--- src/rtl/pipeline_pkg.sv ---
// pipeline_pkg: stage indices, result-source and forward-select codes for the 5-stage core
package pipeline_pkg;
  localparam int STG_IF = 0, STG_ID = 1, STG_EX = 2, STG_MA = 3, STG_WB = 4;
  localparam logic [1:0] RES_ALU = 2'd0, RES_MEM = 2'd1, RES_PC4 = 2'd2;
  localparam logic [1:0] FWD_NONE = 2'b00, FWD_WB = 2'b01, FWD_MEM = 2'b10;
endpackage

--- src/rtl/fwd_sel.sv ---
// fwd_sel: EX operand forward select for one source register
module fwd_sel
  import pipeline_pkg::*;
#(
  parameter int REG_AW = 5
) (
  input  logic [REG_AW-1:0] rs_addr,
  input  logic [REG_AW-1:0] ma_rd_addr,
  input  logic              ma_we,
  input  logic [1:0]        ma_res_src,
  input  logic [REG_AW-1:0] wb_rd_addr,
  input  logic              wb_we,
  output logic [1:0]        sel
);
  assign sel = (rs_addr == '0) ? FWD_NONE :
               (ma_we && rs_addr == ma_rd_addr && ma_res_src != RES_MEM) ? FWD_MEM :
               (wb_we && rs_addr == wb_rd_addr) ? FWD_WB : FWD_NONE;
endmodule

--- src/rtl/pipeline_ctrl.sv ---
// pipeline_ctrl: hazard, forwarding, multi-cycle hold, memory-wait and redirect control for the 5-stage core
module pipeline_ctrl
  import pipeline_pkg::*;
#(
  parameter int REG_AW     = 5,
  parameter int MC_LATENCY = 4,
  parameter int STAT_W     = 32
) (
  input  logic              clk,
  input  logic              reset,
  input  logic [REG_AW-1:0] id_rs1_addr,
  input  logic [REG_AW-1:0] id_rs2_addr,
  input  logic              id_rs1_used,
  input  logic              id_rs2_used,
  input  logic [REG_AW-1:0] ex_rs1_addr,
  input  logic [REG_AW-1:0] ex_rs2_addr,
  input  logic [REG_AW-1:0] ex_rd_addr,
  input  logic              ex_rd_write_enable,
  input  logic [1:0]        ex_res_src,
  input  logic              ex_mc_op,
  input  logic              ex_pc_src,
  input  logic [31:0]       ex_target_pc,
  input  logic [REG_AW-1:0] mem_rd_addr,
  input  logic              mem_rd_write_enable,
  input  logic [1:0]        mem_res_src,
  input  logic [REG_AW-1:0] wb_rd_addr,
  input  logic              wb_rd_write_enable,
  input  logic              imem_ready,
  input  logic              dmem_req,
  input  logic              dmem_ready,
  output logic [4:0]        stall,
  output logic [4:0]        flush,
  output logic [1:0]        forward_rs1,
  output logic [1:0]        forward_rs2,
  output logic              redirect_valid,
  output logic [31:0]       redirect_pc,
  output logic [STAT_W-1:0] stall_cycles,
  output logic [STAT_W-1:0] redirect_count
);
  localparam int MCW = MC_LATENCY > 1 ? $clog2(MC_LATENCY) : 1;
  logic [MCW-1:0] mc_cnt;
  logic           redir_pend;
  logic [31:0]    pend_pc;
  logic           dmem_wait, mc_hold, take, load_use, imem_wait;
  logic           hold_ex, hold_id, hold_if, deliver;
  fwd_sel #(.REG_AW(REG_AW)) u_fwd_rs1 (
    .rs_addr(ex_rs1_addr), .ma_rd_addr(mem_rd_addr), .ma_we(mem_rd_write_enable),
    .ma_res_src(mem_res_src), .wb_rd_addr(wb_rd_addr), .wb_we(wb_rd_write_enable), .sel(forward_rs1)
  );
  fwd_sel #(.REG_AW(REG_AW)) u_fwd_rs2 (
    .rs_addr(ex_rs2_addr), .ma_rd_addr(mem_rd_addr), .ma_we(mem_rd_write_enable),
    .ma_res_src(mem_res_src), .wb_rd_addr(wb_rd_addr), .wb_we(wb_rd_write_enable), .sel(forward_rs2)
  );
  assign dmem_wait = dmem_req & ~dmem_ready;
  assign mc_hold   = ex_mc_op & (mc_cnt != MCW'(MC_LATENCY - 1));
  assign take      = ex_pc_src & ~(dmem_wait | mc_hold);
  // The instruction in ID is wrong-path when EX redirects, so it needs no load-use bubble
  assign load_use  = ~take & (ex_res_src == RES_MEM) & ex_rd_write_enable & (ex_rd_addr != '0) &
                     ((id_rs1_used & (id_rs1_addr == ex_rd_addr)) | (id_rs2_used & (id_rs2_addr == ex_rd_addr)));
  assign imem_wait = ~imem_ready;
  assign hold_ex   = dmem_wait | mc_hold;
  assign hold_id   = hold_ex | load_use;
  assign hold_if   = hold_id | imem_wait;
  assign stall     = {dmem_wait, dmem_wait, hold_ex, hold_id, hold_if};
  // A redirect squashes IF even while fetch waits on imem; the target then stays pending
  assign flush     = {1'b0, mc_hold & ~dmem_wait, load_use & ~hold_ex, take | (imem_wait & ~hold_id), take};
  assign redirect_valid = take | redir_pend;
  assign redirect_pc    = take ? ex_target_pc : pend_pc;
  assign deliver        = redirect_valid & ~hold_if;
  always_ff @(posedge clk) begin
    if (reset) begin
      mc_cnt         <= '0;
      redir_pend     <= 1'b0;
      pend_pc        <= '0;
      stall_cycles   <= '0;
      redirect_count <= '0;
    end else begin
      mc_cnt         <= (ex_mc_op & hold_ex) ? mc_cnt + MCW'(mc_hold) : '0;
      redir_pend     <= redirect_valid & hold_if;
      pend_pc        <= (take & hold_if) ? ex_target_pc : pend_pc;
      stall_cycles   <= stall_cycles + STAT_W'(hold_if & ~&stall_cycles);
      redirect_count <= redirect_count + STAT_W'(deliver & ~&redirect_count);
    end
  end
endmodule

--- config.mk ---
export PLATFORM = ihp-sg13g2
export DESIGN_NAME = pipeline_ctrl
export DESIGN_NICKNAME = d
export VERILOG_FILES = /design/src/rtl/pipeline_pkg.sv /design/src/rtl/fwd_sel.sv /design/src/rtl/pipeline_ctrl.sv
export SDC_FILE = /design/constraint.sdc
export NUM_CORES = 1
export LEC_CHECK = 0
export BUFFER_PORTS_ARGS = -buffer_cell sg13g2_buf_4
export CAP_MARGIN = 20
export CORE_ASPECT_RATIO = 0.9
export CORE_MARGIN = 22
export CORE_UTILIZATION = 53
export DETAILED_ROUTE_END_ITERATION = 10
export PLACE_DENSITY = 0.82
export SYNTH_ARGS = -nofsm -noshare
export SYNTH_HDL_FRONTEND = slang
export SYNTH_SLANG_ARGS = --single-unit
--- constraint.sdc ---
create_clock -name clk -period 2.4 [get_ports clk]
set_clock_uncertainty 0.2 [all_clocks]
set_input_delay 0.12 -clock clk [delete_from_list [all_inputs] [get_ports clk]]
set_output_delay 0.12 -clock clk [all_outputs]
set_load 0.02 [all_outputs]
--- ihp-sg13g2_excerpts/config.mk ---
# Excerpt of ihp-sg13g2/config.mk
# The design's config.mk overrides what is set with ?=.
export DONT_USE_CELLS += \
sg13g2_lgcp_1 \
sg13g2_sighold \
sg13g2_slgcp_1 \
sg13g2_dfrbp_2
export MIN_ROUTING_LAYER    ?= Metal2
export MAX_ROUTING_LAYER    ?= Metal5
--- ihp-sg13g2_excerpts/tech.lef ---
# Excerpt of ihp-sg13g2/lef/sg13g2_tech.lef
LAYER Metal2
  TYPE ROUTING ;
  DIRECTION VERTICAL ;
  PITCH 0.48 ;
  WIDTH 0.20 ;
END Metal2
LAYER Metal3
  TYPE ROUTING ;
  DIRECTION HORIZONTAL ;
  PITCH 0.42 ;
  WIDTH 0.20 ;
END Metal3
LAYER Metal4
  TYPE ROUTING ;
  DIRECTION VERTICAL ;
  PITCH 0.48 ;
  WIDTH 0.20 ;
END Metal4
LAYER Metal5
  TYPE ROUTING ;
  DIRECTION HORIZONTAL ;
  PITCH 0.42 ;
  WIDTH 0.20 ;
END Metal5
# Excerpt of ihp-sg13g2/lef/sg13g2_stdcell.lef
SITE CoreSite
  CLASS CORE ;
  SIZE 0.48 BY 3.78 ;
END CoreSite
--- ihp-sg13g2_excerpts/setRC.tcl ---
# Excerpt of ihp-sg13g2/setRC.tcl
# Resistance in kohm and capacitance in pF, per um of wire. Final timing uses extracted values instead.
set_layer_rc -layer Metal2 -resistance 2.53519E-03 -capacitance 1.69121E-04
set_layer_rc -layer Metal3 -resistance 1.54329E-03 -capacitance 1.82832E-04
set_layer_rc -layer Metal4 -resistance 6.31424E-04 -capacitance 1.66454E-04
set_layer_rc -layer Metal5 -resistance 6.84051E-04 -capacitance 8.57431E-05
set_wire_rc -signal -resistance 2.07259E-03 -capacitance 1.73072E-04
set_wire_rc -clock -resistance 2.48603E-03 -capacitance 1.44812E-04
--- ihp-sg13g2_excerpts/cells.lib ---
/* Parts of the Liberty data used for synthesis and timing (excerpt, values as in the source). It
   holds, for a selection of cell families, the type with the most total area after synthesis of the
   first run. It also covers part of the worst setup path after synthesis of the first run. Some of
   that path's arcs have their delay table, with only the index points near the path's slews and
   loads. Further tables are examples, with their first few index points only. Other cells,
   attributes and tables are omitted. */
/* ihp-sg13g2/lib/sg13g2_stdcell_typ_1p20V_25C.lib */
library (sg13g2_stdcell_typ_1p20V_25C) {
  delay_model : table_lookup;
  capacitive_load_unit (1,pf);
  leakage_power_unit : "1pW";
  time_unit : "1ns";
  voltage_unit : "1V";
  input_threshold_pct_fall : 50;
  input_threshold_pct_rise : 50;
  nom_temperature : 25;
  nom_voltage : 1.2;
  output_threshold_pct_fall : 50;
  output_threshold_pct_rise : 50;
  slew_lower_threshold_pct_fall : 20;
  slew_lower_threshold_pct_rise : 20;
  slew_upper_threshold_pct_fall : 80;
  slew_upper_threshold_pct_rise : 80;
  operating_conditions (sg13g2_stdcell_typ_1p20V_25C) {
    process : 1;
    temperature : 25;
    voltage : 1.2;
  }
  power_lut_template (POWER_7x7ds1) {
    variable_1 : input_transition_time;
    variable_2 : total_output_net_capacitance;
  }
  lu_table_template (TIMING_DELAY_7x7ds1) {
    variable_1 : input_net_transition;
    variable_2 : total_output_net_capacitance;
  }
  power_lut_template (passive_POWER_7x1ds1) {
    variable_1 : input_transition_time;
  }
  cell (sg13g2_a21oi_1) {
    area : 9.072;
    pin (Y) {
      direction : "output";
      function : "!((A1*A2)+B1)";
      timing () {
        related_pin : "A2";
        timing_sense : negative_unate;
        timing_type : combinational;
        cell_rise (TIMING_DELAY_7x7ds1) {
          index_1 ("0.0186, 0.0966");
          index_2 ("0.001, 0.0234");
          values ( \
            "0.0549455, 0.186451", \
            "0.0831245, 0.219637" \
          );
        }
      }
    }
    pin (A1) {
      direction : "input";
      capacitance : 0.00301392;
    }
    pin (A2) {
      direction : "input";
      capacitance : 0.00304949;
    }
    pin (B1) {
      direction : "input";
      capacitance : 0.00287829;
    }
  }
  cell (sg13g2_and4_1) {
    area : 14.5152;
    pin (X) {
      direction : "output";
      function : "(A*B*C*D)";
      timing () {
        related_pin : "B";
        timing_sense : positive_unate;
        timing_type : combinational;
        cell_rise (TIMING_DELAY_7x7ds1) {
          index_1 ("0.0186, 0.0966");
          index_2 ("0.001, 0.0234");
          values ( \
            "0.127583, 0.210797", \
            "0.157046, 0.240545" \
          );
        }
      }
    }
    pin (A) {
      direction : "input";
      capacitance : 0.00236977;
    }
    pin (B) {
      direction : "input";
      capacitance : 0.00249579;
    }
    pin (C) {
      direction : "input";
      capacitance : 0.00249119;
    }
    pin (D) {
      direction : "input";
      capacitance : 0.00249915;
    }
  }
  cell (sg13g2_buf_2) {
    area : 9.072;
    pin (X) {
      direction : "output";
      function : "A";
      timing () {
        related_pin : "A";
        timing_sense : positive_unate;
        timing_type : combinational;
        cell_fall (TIMING_DELAY_7x7ds1) {
          index_1 ("0.0186, 0.0966");
          index_2 ("0.001, 0.0468, 0.078");
          values ( \
            "0.0610477, 0.122568, 0.157706", \
            "0.0973287, 0.160149, 0.195372" \
          );
        }
      }
    }
    pin (A) {
      direction : "input";
      capacitance : 0.00261926;
    }
  }
  cell (sg13g2_dfrbpq_1) {
    area : 48.9888;
    cell_leakage_power : 510.516;
    pin (Q) {
      direction : "output";
      function : "IQ";
      timing () {
        related_pin : "CLK";
        timing_sense : non_unate;
        timing_type : rising_edge;
        cell_rise (TIMING_DELAY_7x7ds1) {
          index_1 ("0.0186, 0.0966");
          index_2 ("0.001, 0.0234, 0.039");
          values ( \
            "0.156312, 0.221556, 0.264872", \
            "0.193883, 0.259702, 0.303134" \
          );
        }
      }
    }
    pin (CLK) {
      direction : "input";
      capacitance : 0.00276968;
      internal_power () {
        rise_power (passive_POWER_7x1ds1) {
          index_1 ("0.0186, 0.0966, 0.174");
          values ( \
            "0.0110468, 0.0106605, 0.0106869" \
          );
        }
      }
    }
    pin (D) {
      direction : "input";
      capacitance : 0.00141962;
    }
    pin (RESET_B) {
      direction : "input";
      capacitance : 0.00508666;
    }
    ff (IQ,IQN) {
      clear : "RESET_B'";
      clocked_on : "CLK";
      next_state : "D";
    }
  }
  cell (sg13g2_mux2_1) {
    area : 18.144;
    cell_leakage_power : 246.339;
    pin (X) {
      direction : "output";
      function : "(!S*A0)+(S*A1)";
    }
    pin (A0) {
      direction : "input";
      capacitance : 0.00278055;
    }
    pin (A1) {
      direction : "input";
      capacitance : 0.00288461;
    }
    pin (S) {
      direction : "input";
      capacitance : 0.00505031;
    }
  }
  cell (sg13g2_nand2_1) {
    area : 7.2576;
    cell_leakage_power : 81.2456;
    pin (Y) {
      direction : "output";
      function : "!(A*B)";
    }
    pin (A) {
      direction : "input";
      capacitance : 0.00288593;
    }
    pin (B) {
      direction : "input";
      capacitance : 0.00297812;
    }
  }
  cell (sg13g2_nand3_1) {
    area : 9.072;
    pin (Y) {
      direction : "output";
      function : "!(A*B*C)";
      timing () {
        related_pin : "A";
        timing_sense : negative_unate;
        timing_type : combinational;
        cell_fall (TIMING_DELAY_7x7ds1) {
          index_1 ("0.0186, 0.0966");
          index_2 ("0.001, 0.0234, 0.039");
          values ( \
            "0.0439296, 0.180243, 0.273306", \
            "0.0694206, 0.217081, 0.310674" \
          );
        }
      }
    }
    pin (A) {
      direction : "input";
      capacitance : 0.00287977;
    }
    pin (B) {
      direction : "input";
      capacitance : 0.00300949;
    }
    pin (C) {
      direction : "input";
      capacitance : 0.00297917;
    }
  }
  cell (sg13g2_xor2_1) {
    area : 14.5152;
    cell_leakage_power : 184.817;
    pin (X) {
      direction : "output";
      function : "(A^B)";
      internal_power () {
        related_pin : "B";
        rise_power (POWER_7x7ds1) {
          index_1 ("0.0186, 0.0966");
          index_2 ("0.001, 0.0234");
          values ( \
            "0.00742155, 0.00698425", \
            "0.00669373, 0.00663575" \
          );
        }
      }
    }
    pin (A) {
      direction : "input";
      capacitance : 0.00574527;
    }
    pin (B) {
      direction : "input";
      capacitance : 0.00513561;
    }
  }
}
== Cells and area after synthesis of the first run, for the excerpt's cell types ==
{| class="wikitable"
|+ Cells by type
! cell !! number !! area of all instances (sq um)
|-
| dfrbpq_1 || 99 || 4,849.9
|-
| xor2_1 || 47 || 682.2
|-
| mux2_1 || 37 || 671.3
|-
| nand2_1 || 82 || 595.1
|-
| a21oi_1 || 41 || 372.0
|-
| nand3_1 || 24 || 217.7
|-
| and4_1 || 8 || 116.1
|-
| buf_2 || 5 || 45.4
|-
| types not in the excerpt (28) || 309 || 2,993.7
|-
| all cells || 652 || 10,543.4
|}

== Slew, load and delay along the worst setup path after synthesis of the first run ==
Ideal clock, no wire load.

* Path kind: reg-to-reg
* Clock arrival at the launching flip-flop: 0.0000 ns

{| class="wikitable"
|+ Arcs
! cell !! pins !! transitions !! input transition (ns) !! fanout !! load capacitance (pF) !! arc delay (ns) !! arrival at the output (ns)
|-
| dfrbpq_1 || CLK->Q || rise->rise || 0.0000 || 6 || 0.0368 || 0.2496 || 0.2496
|-
| and4_1 || D->X || rise->rise || 0.1568 || 1 || 0.0023 || 0.1884 || 0.4381
|-
| buf_1 || A->X || rise->rise || 0.0380 || 5 || 0.0142 || 0.0967 || 0.5348
|-
| and4_1 || B->X || rise->rise || 0.0676 || 1 || 0.0023 || 0.1509 || 0.6857
|-
| buf_1 || A->X || rise->rise || 0.0384 || 5 || 0.0148 || 0.0987 || 0.7844
|-
| nand3_1 || A->Y || rise->fall || 0.0700 || 2 || 0.0081 || 0.1060 || 0.8904
|-
| or4_1 || C->X || fall->fall || 0.0968 || 1 || 0.0026 || 0.1980 || 1.0885
|-
| buf_2 || A->X || fall->fall || 0.0410 || 8 || 0.0235 || 0.1019 || 1.1904
|-
| or3_1 || C->X || fall->fall || 0.0488 || 1 || 0.0030 || 0.1305 || 1.3209
|-
| a21oi_1 || A2->Y || fall->rise || 0.0346 || 1 || 0.0014 || 0.0631 || 1.3840
|}

* Data arrival time: 1.3840 ns
* Data required time: 2.0738 ns
* Slack: 0.6898 ns

==> metrics.md, run 1 <==
| Metric | Value |
|---|---|
| First-pass GRT wire length | `40300 µm` |
| Worst Path Required | `2080 ps` |
| Tap Count | `0` |
| RSZ-0062 raised after global routing | `no` |
| Max Root-Sink Buffers | `2` |
| Vias in the first global route | `5606` |
| Share of layout cells above drive strength 1 | `0.218` |
| Netlist cell types | `36` |
| Row cnt | `35` |
| Syn_area_per_cell | `16.2 µm²` |
| Tot GR Track Use | `0.104` |
| Sw power | `702 µW` |
| Clock transition at path regs | `30 ps` |
| Final setup violating endpoints | `0` |
| Largest net degree at the start of global routing | `17` |
| DRT iter0 DRCs | `331` |
| Final Max Slew Viols | `0` |
| Final Hold Fails | `0` |
| Overall routed net length | `26700 µm` |
| Top cell type by total area after synthesis | `dfrbpq_1` |
| Synthesis-stage register bit count | `99` |
| Fmax | `444 MHz` |
| Gate count of the mapped netlist | `652` |
| Synth top area share | `0.460` |
| Most numerous cell in the Yosys netlist | `dfrbpq_1` |
| CTS sink cnt | `99` |
| Number of synthesis warnings | `1` |
| Drt drc | `0` |
| Slew Limit Headroom | `0.820` |
| DPL Wire Length | `20700 µm` |
| Vias per std cell | `5.56` |
| R2R Setup Slk | `270 ps` |
| Combinational power share | `0.094` |
| Final Core Density | `0.787` |
| Multi-input combinational cell area | `5150 µm²` |
| Synth cell count leaders | `dfrbpq_1, nand2_1, nor2_1, xor2_1` |
| Internal | `3.48 mW` |
| GP Congestion | `0.573` |
| Period utilization | `0.938` |
| Max FO, Critical Path | `8` |
| Nets | `1082` |
| Port bufs | `192` |
| Leakage | `390 nW` |
| Area added between synthesis and finish | `46.5%` |
| Die Span X | `193 µm` |
| TNS Setup | `0 ps` |
| Top FF cell, synth | `dfrbpq_1` |
| Max-fanout violation count | `1` |
| Root Driver | `buf_8` |
| CP endpoint kind | `output pin` |
| Inserted Clock Buffers | `17` |
| Pre-CTS setup slack | `316 ps` |
| Pwr dens | `271 nW/µm²` |
| Outcome | `complete, but fails checks` |
| Clock power frac | `0.363` |
| VDD IR max | `8860 µV` |
| Minimum clock period | `2250 ps` |
| WL/cell | `26.4 µm` |
| Total grt overflow | `0` |
| Startpoint types | `primary input` |
| Fillers | `808` |
| Critical path class | `in -> out` |
| Post-Synthesis Cell Area | `10500 µm²` |
| Failing checks | `max-fanout violations` |
| Full die area | `34300 µm²` |
| Register area share after synthesis | `0.460` |
| Number of diodes | `0` |
| Sw Ratio | `0.168` |
| Worst-margin pin slew | `452 ps` |
| DIE HEIGHT | `178 µm` |
| Worst-Skew Late Latency | `290 ps` |
| IO Count | `194` |
| Pre-antenna DRT Iters | `5` |
| Final setup margin | `149 ps` |
| Power share of the sequential group | `0.543` |
| Data arrival, critical path | `1930 ps` |
| Starting Density | `0.537` |
| WHS | `36.8 ps` |
| Hold Crit Class | `in -> reg` |
| Routed vias | `5614` |
| Antenna Nets Post-Route | `0` |
| Seq. cell area | `4850 µm²` |
| CTS tree | `done` |
| Max Cap Viol | `0` |
| H-tree levels | `4` |
| Top post-synthesis cells by area | `dfrbpq_1, xor2_1, mux2_1, nand2_1, xnor2_1` |
| Antenna violations before repair | `0` |
| Core area | `19600 µm²` |
==> final timing paths <==
check                                 from            endpoint  cells after the start
worst max-delay path            dmem_ready      redirect_pc[2]                     12
worst min-delay path             ex_pc_src         pend_pc[20]                      4
worst max register to register   mc_cnt[1]  redirect_count[18]                      9
worst min register to register  pend_pc[4]          pend_pc[4]                      2
==> state kept, by name (all words and copies together) (netlist names) <==
register	cells
mc_cnt	2
pend_pc	32
redir_pend	1
redirect_count	32
stall_cycles	32
==> layout make-up <==
cell class                 instances  share of cell area
inverter                          16             0.00599
clock buffer                      17              0.0485
sequential                        99               0.314
clock inverter                    13             0.00458
multi-input combinational        484               0.333
tie                              100              0.0470
timing repair buffer             281               0.247
==> power groups by stage <==
stage | sequential [mW] | clock [mW] | combinational (mW)
6_report | 2.27 | 1.52 | 0.392
5_1_grt | 2.28 | 1.60 | 0.420
4_1_cts | 2.27 | 1.54 | 0.383
3_5_place_dp | 2.30 | 0 | 0.340
3_3_place_gp | 2.29 | 0 | 0.330
2_1_floorplan | 2.29 | 0 | 0.164
==> per-layer routing <==
metal | GRT usage | routed length (µm) | vias to the layer above
Metal5 | 0 | 34 | -
Metal4 | 0.00397 | 916 | 4
Metal3 | 0.138 | 10200 | 158
Metal2 | 0.293 | 15500 | 2558
Metal1 | - | - | 2894
==> repair_timing <==
item	4_1_cts	5_1_grt
endpoints found under the hold margin	47	0
setup buffers	0	0
hold buffers	41	0
setup endpoints to repair	0	7
gates resized for setup	0	2
==> placed cells by master (no fill, tap or decap), types with 2 or more instances in the layout <==
cell,count
mux2_1,37
or2_1,2
nor2b_1,16
and2_1,19
nand2b_1,2
buf_1,45
nand2_1,82
nand3_1,24
nand2_2,2
dfrbpq_1,99
inv_1,28
buf_16,16
or3_1,3
dlygate4sd3_1,41
and3_1,4
o21ai_1,12
xnor2_1,33
nor3_1,17
a21o_1,2
xor2_1,47
nand4_1,36
or4_1,3
and4_1,8
a21oi_1,41
buf_2,3
buf_4,192
nor4_2,2
tiehi,99
nand3b_1,7
nor2_1,65
nor4_1,16
==> worst max-delay path, cell delays in order <==
cell and delay [ps]:
dlygate4sd3_1 350, buf_4 90, nor2b_2 50, a21oi_2 120, nand2_2 110, inv_4 70, buf_1 190, buf_1 200
buf_2 160, buf_2 160, mux2_1 210, buf_4 100
==> through the flow <==
stage | total power [mW] | instances | area, µm²
after global routing | 4.29 | 1010 | 15500
after global placement | 2.62 | 939 | 14000
final | 4.19 | 1010 | 15500
after detailed placement | 2.64 | 939 | 14000
after CTS | 4.19 | 1010 | 15400
after floorplan | 2.46 | 750 | 11300
==> cell families after synthesis <==
family,Yosys count,synth area share
AND/OR/NAND/NOR,310,0.264
flip-flops,99,0.460
XOR/XNOR,80,0.110
buffers and inverters,67,0.0499
AO/OA/AOI/OAI,57,0.0504
multiplexers,37,0.0637
other,2,0.00138
Power figures use the tool's default switching activity.
==> inputs of run 2 (changes only) <==
- RECOVER_POWER: not set -> 25
- REMOVE_ABC_BUFFERS: not set -> 1
- SKIP_LAST_GASP: not set -> 1
==> run 2 against run 1 <==
  * The run still ends with max-fanout violations unresolved
  * Combinational power hardly changed
  * Design area down 2.4%
  * Clock-buffer cell count is the same
  * Critical endpoint is now redirect_pc[24]
  * Largest cell class unchanged
==> metrics.md, run 2 (synthesized netlist as in run 1, its figures left out) <==
| Metric | Value |
|---|---|
| Area added between synthesis and finish | `43.0%` |
| Total grt overflow | `0 (unchanged)` |
| Failing checks | `max-fanout violations` |
| Starting Density | `0.537 (unchanged)` |
| Row cnt | `35 (unchanged)` |
| First-pass GRT wire length | `41100 µm (+1.9%)` |
| Hold Crit Class | `in -> reg` |
| DPL Wire Length | `21000 µm (+1.1%)` |
| R2r startpoint | `mc_cnt[0]` |
| Max Cap Viol | `0 (unchanged)` |
| Vias per std cell | `5.60 (+0.82%)` |
| Fmax | `450 MHz (+1.3%)` |
| Root Driver | `buf_8` |
| Clock transition at path regs | `30 ps (about the same)` |
| Pre-CTS setup slack | `233 ps (-83.1 ps)` |
| RSZ-0062 raised after global routing | `no` |
| WHS | `55.6 ps (+18.7 ps)` |
| CTS tree | `done` |
| Data arrival, critical path | `1900 ps (-30 ps)` |
| Max Root-Sink Buffers | `2 (unchanged)` |
| Startpoint types | `primary input` |
| Period utilization | `0.926 (-0.0123)` |
| Overall routed net length | `27100 µm (+1.4%)` |
| Worst R2R Path Depth | `9 (unchanged)` |
| H-tree levels | `4 (unchanged)` |
| Final setup violating endpoints | `0 (unchanged)` |
| Hold path cells | `4 (unchanged)` |
| Tap Count | `0 (unchanged)` |
| Final setup margin | `178 ps (+29.5 ps)` |
| Pwr dens | `278 nW/µm² (+2.6%)` |
| Crit path from | `dmem_ready` |
| Max FO, Critical Path | `8 (unchanged)` |
| DIE HEIGHT | `178 µm (unchanged)` |
| Leakage | `405 nW (+3.8%)` |
| R2R Setup Slk | `280 ps (about the same)` |
| Full die area | `34300 µm² (unchanged)` |
| VDD IR max | `4970 µV (-44%)` |
| Tot Pwr | `4.19 mW (+0.15%)` |
| Routed vias | `5660 (+0.82%)` |
| CTS sink cnt | `99 (unchanged)` |
| Placed Instance Area | `14000 µm² (+0.26%)` |
| Core area | `19600 µm² (unchanged)` |
| Top Registers | `pend_pc x32, redirect_count x32, stall_cycles x32` |
| Die Span X | `193 µm (unchanged)` |
| WL/cell | `26.8 µm (+1.4%)` |
| Pre-antenna DRT Iters | `4 (-1)` |
| Fillers | `811 (+0.37%)` |
| Outcome | `complete, but fails checks` |
| Final Hold Fails | `0 (unchanged)` |
| Worst Hold End | `pend_pc[29]` |
| Hold Path Origin | `ex_pc_src` |
| Antenna violations before repair | `0 (unchanged)` |
| Worst-margin pin slew | `428 ps (-23.7 ps)` |
| CP endpoint kind | `output pin` |
| Final Max Slew Viols | `0 (unchanged)` |
| Nets | `1082 (unchanged)` |
| Reg-to-Reg End | `redirect_count[28]` |
| Commonest cells after routing, fill and taps aside | `buf_4, dfrbpq_1, tiehi` |
| Number of diodes | `0 (unchanged)` |
| Largest net degree at the start of global routing | `17 (unchanged)` |
| GP Congestion | `0.563 (-1.8%)` |
| Inserted Clock Buffers | `17 (unchanged)` |
| TNS Setup | `0 ps (unchanged)` |
| Drt drc | `0 (unchanged)` |
| Worst Path Required | `2080 ps (about the same)` |
| Port bufs | `192 (unchanged)` |
| Minimum clock period | `2220 ps (-29.5 ps)` |
| Share of layout cells above drive strength 1 | `0.169 (-0.0485)` |
| Tot GR Track Use | `0.105 (+0.00133)` |
| DRT iter0 DRCs | `333 (+0.60%)` |
| Commonest non-fill, non-tap cell in the layout | `buf_4` |
| Vias in the first global route | `5705 (+1.8%)` |
| Final Instance Area | `15100 µm² (-2.4%)` |
| Critical path class | `in -> out` |
| IO Count | `194 (unchanged)` |
| Worst-Skew Late Latency | `300 ps (about the same)` |
| Slew Limit Headroom | `0.829 (+0.00944)` |
| Antenna Nets Post-Route | `0 (unchanged)` |
| Max-fanout violation count | `1 (unchanged)` |
==> run 2: cell count changes in the layout (fill, tap and decap cells not counted), sizes merged <==
cell and change:
buf +2, dlygate4sd3 -2
==> run 2: per-layer routing <==
layer	part of all wire	wire, µm	global-route usage
Metal2	0.59	15900	0.296
Metal3	0.38	10300	0.140
Metal4	0.031	834	0.00423
Metal5	0	0	0
==> run 2: how the worst max path moves through the flow <==
stage	to	slack, ps	cells past startpoint
finish	redirect_pc[24]	180	11
global placement	redirect_count[18]	410	10
detailed placement	stall_cycles[31]	230	12
CTS	redirect_pc[15]	170	11
global route	redirect_count[28]	60	11
floorplan	stall_cycles[30]	-200	9
==> run 2: power by group <==
part	switching, mW	internal (mW)	total [mW]
logic	0.185	0.209	0.394
clock network	0.509	1.01	1.52
registers	0.0136	2.26	2.28
total	0.708	3.49	4.19
==> run 2: cell type report <==
cell class | count | area (µm²) | area share
clock inverters | 13 | 70.8 | 0.00469
clock buffers | 17 | 749 | 0.0497
repair buffers | 281 | 3430 | 0.228
flip-flops and latches | 99 | 4850 | 0.322
inverters | 16 | 92.5 | 0.00614
tie cells | 100 | 726 | 0.0481
multi-input cells | 484 | 5150 | 0.342
==> run 2: metrics by stage <==
| stage | utilization | std cells |
|---|---|---|
| finish | 0.768 | 1010 |
| global route | 0.768 | 1010 |
| CTS | 0.787 | 1010 |
| detailed placement | 0.713 | 941 |
| global placement | 0.713 | 940 |
| floorplan | - | 699 |
==> run 2: repair_timing <==
| action | CTS | global route |
|---|---|---|
| hold buffers | 39 | 0 |
| setup buffers | 0 | 0 |
| endpoints found under the setup margin | 0 | 1 |
| resized for setup | 0 | 1 |
| hold endpoints to repair | 44 | 0 |
==> run 2: critical path: stages <==
cell and delay (ps):
dlygate4sd3_1 350, buf_4 90, nor2b_2 50, a21oi_2 140, nand2_2 110, inv_4 60
buf_1 180, buf_1 260, buf_2 220, mux2_1 210, buf_4 100
==> inputs of run 3 (changes only) <==
- CORE_MARGIN: 22 -> 30
- MAX_ROUTING_LAYER: not set -> Metal4
==> run 3 against run 2 <==
  * The run still ends with max-fanout violations unresolved
  * Non-clock buffer count up 5
  * Critical path type unchanged
  * Clock-buffer cell count is the same
  * Global-route usage increased by 2.3 points
  * Maximum frequency grew 0.83%
  * Sequential power about the same
  * Largest power group unchanged
  * Core utilization rose by 0.33 points
  * Register-to-register slack gained 20 ps
  * Routed wire length increased by 4.2%
==> metrics.md, run 3 (synthesized netlist as in run 1, its figures left out) <==
| Metric | Value |
|---|---|
| Outcome | `complete, but fails checks` |
| Failing checks | `max-fanout violations` |
| Top Registers | `pend_pc x32, redirect_count x32, stall_cycles x32` |
| Area added between synthesis and finish | `43.6%` |
| Minimum clock period | `2200 ps (-18.2 ps)` |
| Final Max Slew Viols | `0 (unchanged)` |
| Final Hold Fails | `0 (unchanged)` |
| Core area | `19600 µm² (unchanged)` |
| Final std cells w/o fill | `1015 (+0.50%)` |
| Max FO, Critical Path | `8 (unchanged)` |
| Hold Crit Class | `in -> reg` |
| Period utilization | `0.918 (-0.00760)` |
| CP endpoint kind | `output pin` |
| WL/cell | `27.8 µm (+3.7%)` |
| Placed cell count | `941 (unchanged)` |
| Starting Density | `0.537 (unchanged)` |
| Antenna violations before repair | `0 (unchanged)` |
| Total grt overflow | `0 (unchanged)` |
| Tap Count | `0 (unchanged)` |
| GP Congestion | `0.698 (+24%)` |
| Critical path class | `in -> out` |
| Metal3 wire len | `10400 µm (+0.97%)` |
| Commonest non-fill, non-tap cell in the layout | `buf_4` |
| Largest net degree at the start of global routing | `17 (unchanged)` |
| DIE HEIGHT | `194 µm (+9.0%)` |
| Root Driver | `buf_8` |
| WHS | `56.2 ps (+0.580 ps)` |
| IO Count | `194 (unchanged)` |
| Pre-antenna DRT Iters | `6 (+2)` |
| Vias in the first global route | `5666 (-0.68%)` |
| WL Metal4 | `634 µm (-24%)` |
| Commonest cells after routing, fill and taps aside | `buf_4, dfrbpq_1, tiehi` |
| H-tree levels | `4 (unchanged)` |
| Startpoint types | `primary input` |
| Leakage | `393 nW (-2.9%)` |
| Max Root-Sink Buffers | `2 (unchanged)` |
| Max-fanout violation count | `1 (unchanged)` |
| Drt drc | `0 (unchanged)` |
| Data arrival, critical path | `1880 ps (-20 ps)` |
| Full die area | `40400 µm² (+18%)` |
| RSZ-0062 raised after global routing | `no` |
| Overall routed net length | `28200 µm (+4.2%)` |
| Number of diodes | `0 (unchanged)` |
| Routed vias | `5676 (+0.28%)` |
| Port bufs | `192 (unchanged)` |
| DRT iter0 DRCs | `419 (+26%)` |
| Final setup violating endpoints | `0 (unchanged)` |
| R2R Setup Slk | `300 ps (+20 ps)` |
| CTS sink cnt | `99 (unchanged)` |
| VDD IR max | `4230 µV (-15%)` |
| Worst-Skew Late Latency | `300 ps (about the same)` |
| Slew Limit Headroom | `0.828 (-0.00176)` |
| Worst-margin pin slew | `432 ps (+4.41 ps)` |
| Tot GR Track Use | `0.128 (+0.0226)` |
| Fmax | `454 MHz (+0.83%)` |
| WL Metal2 | `17100 µm (+7.8%)` |
| Nets | `1087 (+0.46%)` |
| Clock transition at path regs | `30 ps (about the same)` |
| CTS tree | `done` |
| First-pass GRT wire length | `41700 µm (+1.5%)` |
| Die Span X | `209 µm (+8.3%)` |
| DPL Wire Length | `22800 µm (+8.6%)` |
| Inserted Clock Buffers | `17 (unchanged)` |
| Setup bufs post-CTS | `0 (unchanged)` |
| Vias per std cell | `5.59 (-0.21%)` |
| Max Cap Viol | `0 (unchanged)` |
| Pwr dens | `277 nW/µm² (-0.38%)` |
| Worst Path Required | `2080 ps (about the same)` |
| Share of layout cells above drive strength 1 | `0.167 (-0.00182)` |
| Row cnt | `35 (unchanged)` |
| Antenna Nets Post-Route | `0 (unchanged)` |
-- run 3: cell types whose count changed in the layout (fill, tap and decap cells not counted) --
cell,change
buf_8,-1
dlygate4sd3_1,+5
buf_1,+1
-- run 3: final cells by class --
cell class,instances,area (µm²)
tie,100,726
inverter,16,92.5
fill,844,4480
timing repair buffer,286,3500
clock inverter,13,70.8
sequential,99,4850
clock buffer,17,749
multi-input combinational,484,5150
-- run 3: through the flow --
stage	utilization	cell area [µm²]	setup TNS, ps	total power, mW	worst slack [ps]
finish	0.772	15100	0	4.20	197
CTS	0.791	15500	0	4.21	60.1
detailed placement	0.712	14000	0	2.64	308
floorplan	-	10800	-5010	2.43	-202
global route	0.772	15100	0	4.31	67.2
global placement	0.712	14000	0	2.63	405
-- run 3: worst max-delay path, cell delays in order --
cell           delay [ps]
dlygate4sd3_1         350
buf_4                  90
nor2b_2                60
a21oi_2               130
nand2_2               100
inv_4                  40
buf_1                 170
buf_2                 180
buf_2                 160
buf_2                 180
mux2_1                200
buf_4                  90
-- run 3: report_power, final --
part | switching [mW] | internal [mW]
Clock | 0.513 | 1.01
Combinational | 0.184 | 0.209
Sequential | 0.0122 | 2.26
-- run 3: worst paths after layout --
path                from            endpoint  depth (start not counted)
max           dmem_ready     redirect_pc[11]                         12
min            ex_pc_src         pend_pc[17]                          6
max reg2reg    mc_cnt[0]  redirect_count[26]                         10
min reg2reg  pend_pc[29]         pend_pc[29]                          2
-- run 3: repair_timing --
action                                 4_1_cts  5_1_grt
endpoints found under the hold margin       49        0
pin swaps                                    0        0
setup endpoints to repair                    1        8
gates resized for setup                      1        2
hold buffers                                44        0
cloned                                       0        0
-- run 3: metal layers --
layer,global-route usage,vias to the layer above,share of wire
Metal1,-,2902,-
Metal2,0.263,2647,0.61
Metal3,0.122,127,0.37
Metal4,0,0,0.022
Metal5,-,-,0
